$ cat config.mk
export PLATFORM = asap7
export DESIGN_NAME = ref_trim_ctrl
export DESIGN_NICKNAME = d
export VERILOG_FILES = /design/src/rtl/ref_trim_pkg.sv /design/src/rtl/ref_trim_sync.sv /design/src/rtl/ref_trim_ctrl.sv
export SDC_FILE = /design/constraint.sdc
export NUM_CORES = 1
export LEC_CHECK = 0
export BUFFER_PORTS_ARGS = -buffer_cell BUFx2_ASAP7_75t_R
export CORE_ASPECT_RATIO = 0.9
export CORE_MARGIN = 2
export CORE_UTILIZATION = 55
export CORNER = BC
export DETAILED_ROUTE_END_ITERATION = 8
export PLACE_DENSITY = 0.76
export SLEW_MARGIN = 20
export SYNTH_ARGS = -nofsm -noshare
export SYNTH_HDL_FRONTEND = slang
export SYNTH_SLANG_ARGS = --single-unit
$ cat constraint.sdc
# times in ps, capacitances in fF
create_clock -name clk -period 225 [get_ports clk]
set_input_delay 22.5 -clock clk [delete_from_list [all_inputs] [get_ports clk]]
set_output_delay 22.5 -clock clk [all_outputs]
set_load 1 [all_outputs]
$ cat src/rtl/ref_trim_pkg.sv
// ref_trim_pkg: shared state encoding and field widths for the reference trim controller.
package ref_trim_pkg;
  typedef enum logic [2:0] {OFF, LOAD, SETTLE, CHECK, READY, FAULT} state_t;
  localparam int TRIMBG_W = 7;
  localparam int TRIMREF_W = 5;
  localparam int FRAME_W = 13;
endpackage

$ cat src/rtl/ref_trim_sync.sv
// ref_trim_sync: two-flop synchronizer for the asynchronous refok flag.
module ref_trim_sync (
  input  logic clk,
  input  logic rst,
  input  logic d,
  output logic q
);
  logic meta;
  always_ff @(posedge clk or posedge rst)
    if (rst) {q, meta} <= 2'b00;
    else {q, meta} <= {meta, d};
endmodule

$ cat src/rtl/ref_trim_ctrl.sv
// ref_trim_ctrl: serial trim load, reference power-up, settle/retry check; REF_TRIM_TEST_EN adds trim override.
module ref_trim_ctrl
  import ref_trim_pkg::*;
#(
  parameter int SETTLE_CYC = 256,
  parameter int RETRY_MAX = 3,
  parameter logic [TRIMBG_W-1:0] TRIMBG_DEF = 7'h40,
  parameter logic [TRIMREF_W-1:0] TRIMREF_DEF = 5'h10
) (
  input  logic clk,
  input  logic rst,
  input  logic start,
  input  logic sdata,
  input  logic svalid,
  output logic sready,
  input  logic refok,
  output logic en,
  output logic [TRIMBG_W-1:0] trimBG,
  output logic [TRIMREF_W-1:0] trimREF,
  output logic ten_bg,
  output logic ten_ref,
`ifdef REF_TRIM_TEST_EN
  input  logic tm_en,
  input  logic [11:0] tm_code,
`endif
  output logic ready,
  output logic fault
);
  localparam int CW = $clog2(SETTLE_CYC + 1);
  localparam int RW = $clog2(RETRY_MAX + 1);
  state_t state, state_nx;
  logic [FRAME_W-2:0] frame;
  logic [FRAME_W-1:0] full;
  logic [3:0] bit_cnt;
  logic [CW-1:0] settle_cnt;
  logic [RW-1:0] retry, retry_inc;
  logic [TRIMBG_W-1:0] bg_q;
  logic [TRIMREF_W-1:0] ref_q;
  logic refok_s, accept, last_bit, par_ok;
  ref_trim_sync u_sync (.clk(clk), .rst(rst), .d(refok), .q(refok_s));
  assign sready = state == LOAD;
  assign ready = state == READY;
  assign fault = state == FAULT;
  assign accept = sready & svalid;
  assign last_bit = accept && bit_cnt == 4'(FRAME_W - 1);
  // The 13th bit is decoded straight off sdata, so only 12 bits need storing.
  assign full = {frame, sdata};
  assign par_ok = ~^full;
  assign retry_inc = retry + 1'b1;
  always_comb begin
    state_nx = state;
    case (state)
      OFF:     state_nx = start ? LOAD : OFF;
      LOAD:    state_nx = last_bit ? (par_ok ? SETTLE : FAULT) : LOAD;
      SETTLE:  state_nx = settle_cnt == '0 ? CHECK : SETTLE;
      CHECK:   state_nx = refok_s ? READY : (retry_inc < RW'(RETRY_MAX) ? SETTLE : FAULT);
      READY:   state_nx = refok_s ? READY : FAULT;
      FAULT:   state_nx = start ? LOAD : FAULT;
      default: state_nx = OFF;
    endcase
  end
  always_ff @(posedge clk or posedge rst)
    if (rst) begin
      state <= OFF;
      frame <= '0;
      bit_cnt <= '0;
      settle_cnt <= '0;
      retry <= '0;
      bg_q <= TRIMBG_DEF;
      ref_q <= TRIMREF_DEF;
      en <= 1'b0;
    end else begin
      state <= state_nx;
      if (state != LOAD && state_nx == LOAD) begin
        frame <= '0;
        bit_cnt <= '0;
        retry <= '0;
      end else if (accept) begin
        frame <= last_bit ? '0 : full[FRAME_W-2:0];
        bit_cnt <= last_bit ? '0 : bit_cnt + 4'd1;
      end
      if (last_bit && par_ok) begin
        bg_q <= full[FRAME_W-1 -: TRIMBG_W];
        ref_q <= full[TRIMREF_W:1];
        en <= 1'b1;
      end
      if (state != SETTLE && state_nx == SETTLE) settle_cnt <= CW'(SETTLE_CYC - 1);
      else if (state == SETTLE) settle_cnt <= settle_cnt - 1'b1;
      if (state == CHECK && !refok_s) retry <= retry_inc;
    end
`ifdef REF_TRIM_TEST_EN
  logic ten;
  logic [11:0] tm_q;
  always_ff @(posedge clk or posedge rst)
    if (rst) begin
      ten <= 1'b0;
      tm_q <= '0;
    end else begin
      ten <= tm_en && (state == READY || state == FAULT);
      tm_q <= tm_code;
    end
  assign ten_bg = ten;
  assign ten_ref = ten;
  assign trimBG = ten ? tm_q[11:5] : bg_q;
  assign trimREF = ten ? tm_q[4:0] : ref_q;
`else
  assign ten_bg = 1'b0;
  assign ten_ref = 1'b0;
  assign trimBG = bg_q;
  assign trimREF = ref_q;
`endif
endmodule

After elaboration in Yosys (flattened, before gate mapping)

Index checks and enable logic that the tools add are counted.

Output and inout bits: 18
Bits of input ports: 6
Word-level logic and storage cells: 56
Register bits: 45

Reduce and logical (&&, ||, !) cells: 12
Bitwise gates (word level): 1
Mux-type cells: 19
Order comparisons: 1
Equality and inequality tests: 10
$add $sub $neg: 3

Operator list:

| operator            | number |
|---|---|
| $mux 12             | 3 |
| $mux 9              | 2 |
| $pmux 3 s6          | 1 |
| $mux 3              | 5 |
| $reduce_xnor 13->1  | 1 |
| $mux 4              | 3 |
| $eq 3x2->1 const B  | 3 |
| $logic_not 9->1     | 1 |
| $sub 9x1->9 const B | 1 |
| $eq 3x1->1 const B  | 2 |
| $eq 3x3->1 const B  | 2 |
| $reduce_bool 2->1   | 3 |
| $logic_and 1x1->1   | 5 |
| $add 4x1->4 const B | 1 |
| $eq 4x4->1 const B  | 1 |
| $mux 2              | 2 |
| $logic_not 3->1     | 1 |
| $mux 1              | 3 |
| $ne 3x1->1 const B  | 1 |
| $ne 3x2->1 const B  | 1 |
| $add 2x1->2 const B | 1 |
| $lt 2x2->1 const B  | 1 |
| $and 1x1->1         | 1 |
| $logic_not 1->1     | 1 |

Longest topological paths before layout

Gate-level depths: netlist of run 1.

Depth after elaboration: 9
Gate-level depth with buffers: 8

Cells and area by module

A second synthesis of run 1 with hierarchy kept.

Cells, all modules: 261
Area, all modules: 37.077 sq um

Modules (own cells, without submodules):

| module        | cells each | times used | sequential area each (sq um) | area an instance (sq um) |
|---|---|---|---|---|
| ref_trim_ctrl | 255        | 1          | 16.300                       | 36.056 |
| ref_trim_sync | 6          | 1          | 0.758                        | 1.021 |

Worst setup path before layout of run 1

OpenSTA, ideal clock, no wires.

Kind: reg-to-reg
Start: reg frame[4]
End: reg ref_q[2], in the netlist trimREF[2]
Setup slack: 16.5 ps
Stages on the path, launching flop included: 8
Data required time: 210.0 ps
Arrival time: 193.4 ps
Library setup time: 15.0 ps
Cell sequence: DFFASRHQNx1 > XOR2x2 > XNOR2x1 > XNOR2x1 > XNOR2x2 > BUFx3 > AND3x1 > AOI21x1

Cells in the longest elaborated chain, start to end: 2

Ends and longest elaborated chain:

| item                   | line                | text |
|---|---|---|
| from (decl)            | ref_trim_ctrl.sv:32 | `logic [FRAME_W-2:0] frame;` |
| from (signal assigned) | ref_trim_ctrl.sv:79 | `frame <= last_bit ? '0 : full[FRAME_W-2:0];` |
| $reduce_xnor 13->1     | ref_trim_ctrl.sv:48 | `assign par_ok = ~^full;` |
| $logic_and 1x1->1      | ref_trim_ctrl.sv:82 | `if (last_bit && par_ok) begin` |
| to (signal assigned)   | ref_trim_ctrl.sv:84 | `ref_q <= full[TRIMREF_W:1];` |
| to (decl)              | ref_trim_ctrl.sv:38 | `logic [TRIMREF_W-1:0] ref_q;` |

Every way passes these cells.
A chain may end at the register's enable or synchronous reset.

Worst setup path after layout of run 1

Start: reg frame[9]
End: reg bg_q[2], in the netlist trimBG[2]

Cells in the longest elaborated chain, start to end: 2

Ends and longest elaborated chain:

| item                 | line                | text |
|---|---|---|
| $reduce_xnor 13->1   | ref_trim_ctrl.sv:48 |  |
| $logic_and 1x1->1    | ref_trim_ctrl.sv:82 |  |
| to (signal assigned) | ref_trim_ctrl.sv:83 | `bg_q <= full[FRAME_W-1 -: TRIMBG_W];` |
| to (decl)            | ref_trim_ctrl.sv:37 | `logic [TRIMBG_W-1:0] bg_q;` |

Every way passes these cells.

==> flow_metrics.tcl, run 1 <==
set metrics [dict create \
    cts_made_buffers 5 \
    avgViaCountPerCell 6.39 \
    first_pass_iters 2 \
    endpoint_kind "flop" \
    post_cts_resized 0 \
    required_ps 253 \
    crit_path_cell_trace "XOR2x1, XNOR2x1, XNOR2x1, XNOR2x2, BUFx3, AND3x1, AOI21x1" \
    p_int_mw 1.01 \
    io_pins 24 \
    rsz0062_at_grt "false" \
    pwr-share-seq_pct 31.0 \
    netlist_instances 264 \
    maxCapViolations 0 \
    clk_path_buf_depth 2 \
    route.m4.wl_um 73 \
    arrival_ps 244 \
    setup_violations 0 \
    grt_max_degree 40 \
    wl_per_cell_um 1.67 \
    worst_pin_slew_ps 123 \
    fmax_ghz 4.64 \
    track_usage_pct 5.65 \
    placementRows 28 \
    fillers 358 \
    fp.dieW_um 12.7 \
    yosys_warnings 1 \
    cts.reportedPaths.clkPinSlew_ps 33 \
    sw_frac_of_total_pct 43.9 \
    diodes 0 \
    power_switching_uw 789 \
    routabilityCongestion 0.573 \
    crit_path_top_delay_cell "DFFASRHQNx1" \
    path_buf_inv 1 \
    critical_path_class "flop to flop" \
    syn_area_sq_um 37.8 \
    antenna_left 0 \
    synthToLayoutAreaGrowth_pct 17.5 \
    drive_above_1_share_pct 26.5 \
    m3_length_um 325 \
    wirelength_um 671 \
    grt_overflow 0 \
    io_buffers 21 \
    synth-seq-cells 45 \
    cts_tree "built" \
    cts_htree_levels 2 \
    timing.final.crit_period_ps 216 \
    drc 0 \
    cts_setup_buffers 0 \
    synth_cell_types 35 \
    grt_pass1_vias 2348 \
    clkLatencyLatePin_ps 42 \
    multi_input_area_sq_um 17.5 \
    holdBufCountCts 4 \
    core_area_sq_um 65.3 \
    seq_area_sq_um 17.1 \
    top_layer_used "M5" \
    tns_ps 0 \
    p_clk_share_pct 9.4 \
    fin_area_sq_um 44.5 \
    power_density_nw_per_um2 40400 \
    postSynth.asyncResetShare_pct 100 \
    vias 2575 \
    synth.avg_cell_area_sq_um 0.143 \
    worstPathMaxFanout 10 \
    root_buffer "BUFx2" \
    status "complete, no violations" \
    critical-path-top-delay-family "XOR/XNOR gates" \
    start_kind "flop" \
    fin_worst_skew_ps 4.74 \
    grt_pass1_wl_um 1130 \
    yosysSeqAreaShare_pct 45.1 \
    final_net_count 352 \
    die_area_sq_um 151 \
    slew_headroom_pct 61.7 \
    drt-m2-wl_um 262 \
    drtIter0Drc 57 \
    p_leak_nw 23.0 \
    critical-path-top-cell-by-count "XNOR2x1" \
    post-route-period-util_pct 95.8 \
    clock-sinks 45 \
    start_util_pct 57.9 \
    power_frac_comb_pct 59.7 \
    ir_drop_mv 13.2 \
    dp_hpwl_um 502 \
    die_h_um 11.9 \
    min_path_type "input port to flop" \
    hold_viol 0 \
    synth_flop_cell "DFFASRHQNx1" \
    place_area_sq_um 43.4 \
    max_stage_delay_ps 56 \
    slew_viol_final 0 \
]
flip-flops by register name, summed over array words and instances (netlist names):
signal and flops:
frame 12, trimREF 5, retry 2, en 1
bit_cnt 4, trimBG 7, state 3, u_sync.meta 1
u_sync.q 1, settle_cnt 9
cells in the mapped netlist, types with 2 or more instances:
cell type | n | area share, %
AND2x2 | 6 | 1.4
OA21x2 | 16 | 4.3
AND3x1 | 25 | 5.8
AOI21x1 | 14 | 4.3
OA211x2 | 4 | 1.2
AND4x1 | 3 | 0.81
NOR2x1 | 17 | 3.9
BUFx4f | 2 | 0.62
DFFASRHQNx1 | 45 | 45
AOI211x1 | 4 | 1.8
AND5x1 | 3 | 0.92
NAND2x1 | 12 | 2.8
OAI21x1 | 4 | 1.2
BUFx6f | 3 | 1.2
OR4x1 | 4 | 1.1
AO21x1 | 9 | 2.1
AOI221x1 | 2 | 1.1
XNOR2x1 | 7 | 3.2
INVx1 | 35 | 4.0
XNOR2x2 | 4 | 1.7
OR3x1 | 20 | 4.6
BUFx2 | 10 | 1.9
XOR2x1 | 2 | 0.92
BUFx3 | 2 | 0.46
cell families (layout without fill, tap and decap cells):
| kind of cell | count (synthesis) | in the layout | share of synthesized area (%) |
|---|---|---|---|
| simple gates | 93 | 93 | 22.3 |
| xor+xnor | 14 | 14 | 6.28 |
| other cells | 2 | 47 | 0.231 |
| compound gates | 57 | 57 | 17.7 |
| flops | 45 | 45 | 45.1 |
| buf+inv | 53 | 91 | 8.36 |
through the flow:
| stage | instances | power [mW] | util (%) | hold WS [ps] | setup slack (ps) |
|---|---|---|---|---|---|
| 6_report | 403 | 1.80 | 68.1 | 1.45 | 9.41 |
| 5_1_grt | 403 | 1.86 | 68.1 | 0.158 | 1.85 |
| 4_1_cts | 403 | 1.80 | 68.1 | 0.585 | 9.96 |
| 3_5_place_dp | 391 | 1.62 | 66.5 | 23.8 | 15.5 |
| 3_3_place_gp | 391 | 1.61 | 66.5 | 23.7 | 16.9 |
| 2_1_floorplan | 309 | 1.45 | - | 12.5 | 16.5 |
power by group through the flow:
stage          Clock, mW  Combinational [mW]  Sequential, mW
2_1_floorplan          0               0.890           0.565
3_3_place_gp           0                1.05           0.555
3_5_place_dp           0                1.06           0.559
4_1_cts            0.169                1.07           0.557
5_1_grt            0.177                1.13           0.551
6_report           0.168                1.07           0.556
placed cells by master, fill, tap and decap left out, drive strengths merged:
cell type	instances
OR4	4
DFFASRHQN	45
AND2	6
OA222	1
NAND2	13
OA211	4
TIEHI	45
AO21	9
AOI221	2
OA22	1
AO221	1
AOI21	14
BUF	53
XNOR2	11
OA21	16
AND4	3
OAI22	1
AND5	3
OR2	1
OAI21	4
INV	38
TIELO	2
XOR2	3
OR3	20
AOI211	4
AND3	25
NOR2	18
worst register-to-register path, stage by stage (launching register included):
cell and delay (ps):
DFFASRHQNx1 56, XOR2x1 23, XNOR2x1 19, XNOR2x1 18, XNOR2x2 37, BUFx3 24
AND3x1 16, AOI21x1 9
final timing paths:
path | start | to | slack [ps] | depth (start not counted)
setup / recovery | frame[9] | trimBG[2] | 9 | 7
hold / removal | refok | u_sync.meta | 1 | 3
setup reg to reg | frame[9] | trimBG[2] | 9 | 7
hold reg to reg | u_sync.meta | u_sync.q | 32 | 1
max in group asynchronous | rst | frame[8] | 136 | 5
min in group asynchronous | rst | trimREF[0] | 7 | 4
cell type report:
cell class,count,share of cell area [%]
Clock inverter,2,0.328
Tap cell,56,3.67
Timing Repair Buffer,47,8.69
Multi-Input combinational cell,164,39.4
Clock buffer,6,1.34
Sequential cell,45,38.4
Inverter,36,3.57
Tie cell,47,4.62
per-layer routing:
layer  vias to the layer above  GRT usage (%)
M2                        1429           13.0
M1                         982              -
M3                         154           11.2
M6                           0              0
M4                          10           2.01
M5                           0           1.21
M7                           -              0
Power figures use the tool's default switching activity.
==> run 2, diff against run 1 <==
Settings changed: ABC_CLOCK_PERIOD_IN_PS set to 225, GPL_TIMING_DRIVEN set to 0, PLACE_DENSITY 0.76 to 0.82.
==> run 2 against run 1 <==
Compared with the run above:
- power is 4.5% higher
- combinational power up 7%
- global-route usage fell by 0.49 points
- setup slack worse by 3.6 ps
- register-to-register slack got worse by 4 ps
==> flow_metrics.tcl, run 2 (same netlist as run 1, synthesis figures left out) <==
set metrics [dict create \
    core_area_sq_um 65.3 \
    p_int_mw 1.07 \
    final_net_count 358 \
    cts_htree_levels 2 \
    slew_headroom_pct 53.2 \
    io_buffers 21 \
    root_buffer "BUFx2" \
    critical-path-top-delay-family "XOR/XNOR gates" \
    grt_pass1_wl_um 1030 \
    diodes 0 \
    track_usage_pct 5.15 \
    fp.dieW_um 12.7 \
    fin_area_sq_um 45.0 \
    place_area_sq_um 43.0 \
    hold_viol 0 \
    grt_max_degree 46 \
    power_frac_comb_pct 60.9 \
    crit_path_top_delay_cell "DFFASRHQNx1" \
    path_buf_inv 1 \
    placementRows 28 \
    dpl.cell_count 386 \
    die_h_um 11.9 \
    worst_pin_slew_ps 150 \
    tns_ps 0 \
    top_register "frame" \
    rsz0062_at_grt "false" \
    clkLatencyLatePin_ps 43 \
    max_stage_delay_ps 55 \
    critical-path-top-cell-by-count "XNOR2x1" \
    clock-sinks 45 \
    status "complete, no violations" \
    drive_above_1_share_pct 28.0 \
    wirelength_um 639 \
    start_kind "flop" \
    fin_worst_skew_ps 5.32 \
    cts.reportedPaths.clkPinSlew_ps 33 \
    grt.m4_usage_pct 2.35 \
    cts_made_buffers 5 \
    first_pass_iters 4 \
    vias 2545 \
    largest_register_ffs 12 \
    die_area_sq_um 151 \
    arrival_ps 246 \
    fmax_ghz 4.56 \
    crit_path_cell_trace "XNOR2x1, XNOR2x1, XNOR2x1, XNOR2x2, AO21x1, BUFx6f, OAI22x1" \
    setup_violations 0 \
    drtIter0Drc 74 \
    io_pins 24 \
    p_leak_nw 23.8 \
    power_density_nw_per_um2 41700 \
    cts_tree "built" \
    maxCapViolations 0 \
    grt_overflow 0 \
    drc 0 \
    required_ps 252 \
    start_util_pct 57.9 \
    power_switching_uw 804 \
    worstPathMaxFanout 9 \
    synthToLayoutAreaGrowth_pct 19.0 \
    dp_hpwl_um 473 \
    final_cell_mix "DFFASRHQNx1, TIEHIx1, BUFx2, INVx1, AND3x1" \
    clk_path_buf_depth 2 \
    post-route-period-util_pct 97.4 \
    timing.final.crit_period_ps 219 \
    fin_cells 409 \
    finalPower_mw 1.88 \
    critical_path_class "flop to flop" \
    grt_pass1_vias 2260 \
    min_path_type "input port to async pin" \
    final_util_pct 69.0 \
    post_cts_resized 0 \
    routabilityCongestion 0.549 \
    grt_use_m3_pct 10.3 \
    avgViaCountPerCell 6.22 \
    antenna_left 0 \
    m2_usage_pct 11.4 \
    endpoint_kind "flop" \
    ir_drop_mv 11.3 \
    sw_frac_of_total_pct 42.9 \
    slew_viol_final 0 \
    top_usage_layer "M2" \
    fillers 349 \
    pwr-share-seq_pct 29.9 \
    p_clk_share_pct 9.3 \
    wl_per_cell_um 1.56 \
]
## run 2: changes by cell type in the layout (fill, tap and decap cells not counted)
cell    before  now
INVx4        0    1
INVx1       35   34
BUFx4f       0    2
INVx3        2    0
INVx2        1    2
BUFx2       30   39
INVx5        0    1
BUFx3       20   14
BUFx6f       2    3
## run 2: final cells by class
| type | instances | area, sq um | share of cell area [%] |
|---|---|---|---|
| clock buffer | 6 | 0.598 | 1.33 |
| tie | 47 | 2.06 | 4.56 |
| clock inverter | 2 | 0.190 | 0.421 |
| tap | 56 | 1.63 | 3.63 |
| inverter | 36 | 1.60 | 3.56 |
| multi-input combinational | 164 | 17.5 | 38.9 |
| sequential | 45 | 17.1 | 37.9 |
| buffer | 17 | 1.57 | 3.50 |
| timing repair buffer | 36 | 2.80 | 6.22 |
## run 2: path summary, 6_finish.rpt
check	from	to	slack, ps	cells after the start
min reg2reg	u_sync.meta	u_sync.q	33	1
max reg2reg	frame[5]	settle_cnt[8]	6	7
max in group asynchronous	rst	trimBG[6]	163	2
min in group clk	sdata	frame[0]	13	5
max	frame[5]	settle_cnt[8]	6	7
min	rst	settle_cnt[4]	6	2
## run 2: per-stage QoR
stage | hold WS, ps | setup slack [ps]
3_5_place_dp | 23.7 | 3.17
5_1_grt | 9.00 | 0.454
6_report | 6.25 | 5.85
4_1_cts | 10.3 | 1.19
3_3_place_gp | 23.6 | 5.48
2_1_floorplan | 12.5 | 16.5
## run 2: power groups by stage
stage / sequential, mW / clock [mW] / combinational, mW
6_report: 0.560 / 0.174 / 1.14
4_1_cts: 0.576 / 0.177 / 1.08
3_5_place_dp: 0.581 / 0 / 1.02
5_1_grt: 0.570 / 0.186 / 1.20
3_3_place_gp: 0.575 / 0 / 0.996
2_1_floorplan: 0.565 / 0 / 0.890
## run 2: timing repair
item                                   CTS  global route
pin swaps                                0             2
setup buffers                            2            10
endpoints found under the hold margin    1             0
hold buffers                             3             0
setup endpoints to repair               11            16
cloned                                   0             0
## run 2: layer usage
layer / up-vias / routed length, um
M1: 997 / -
M2: 1397 / 239
M3: 139 / 314
M4: 12 / 77
M5: 0 / 9
M6: 0 / 0
M7: - / 0
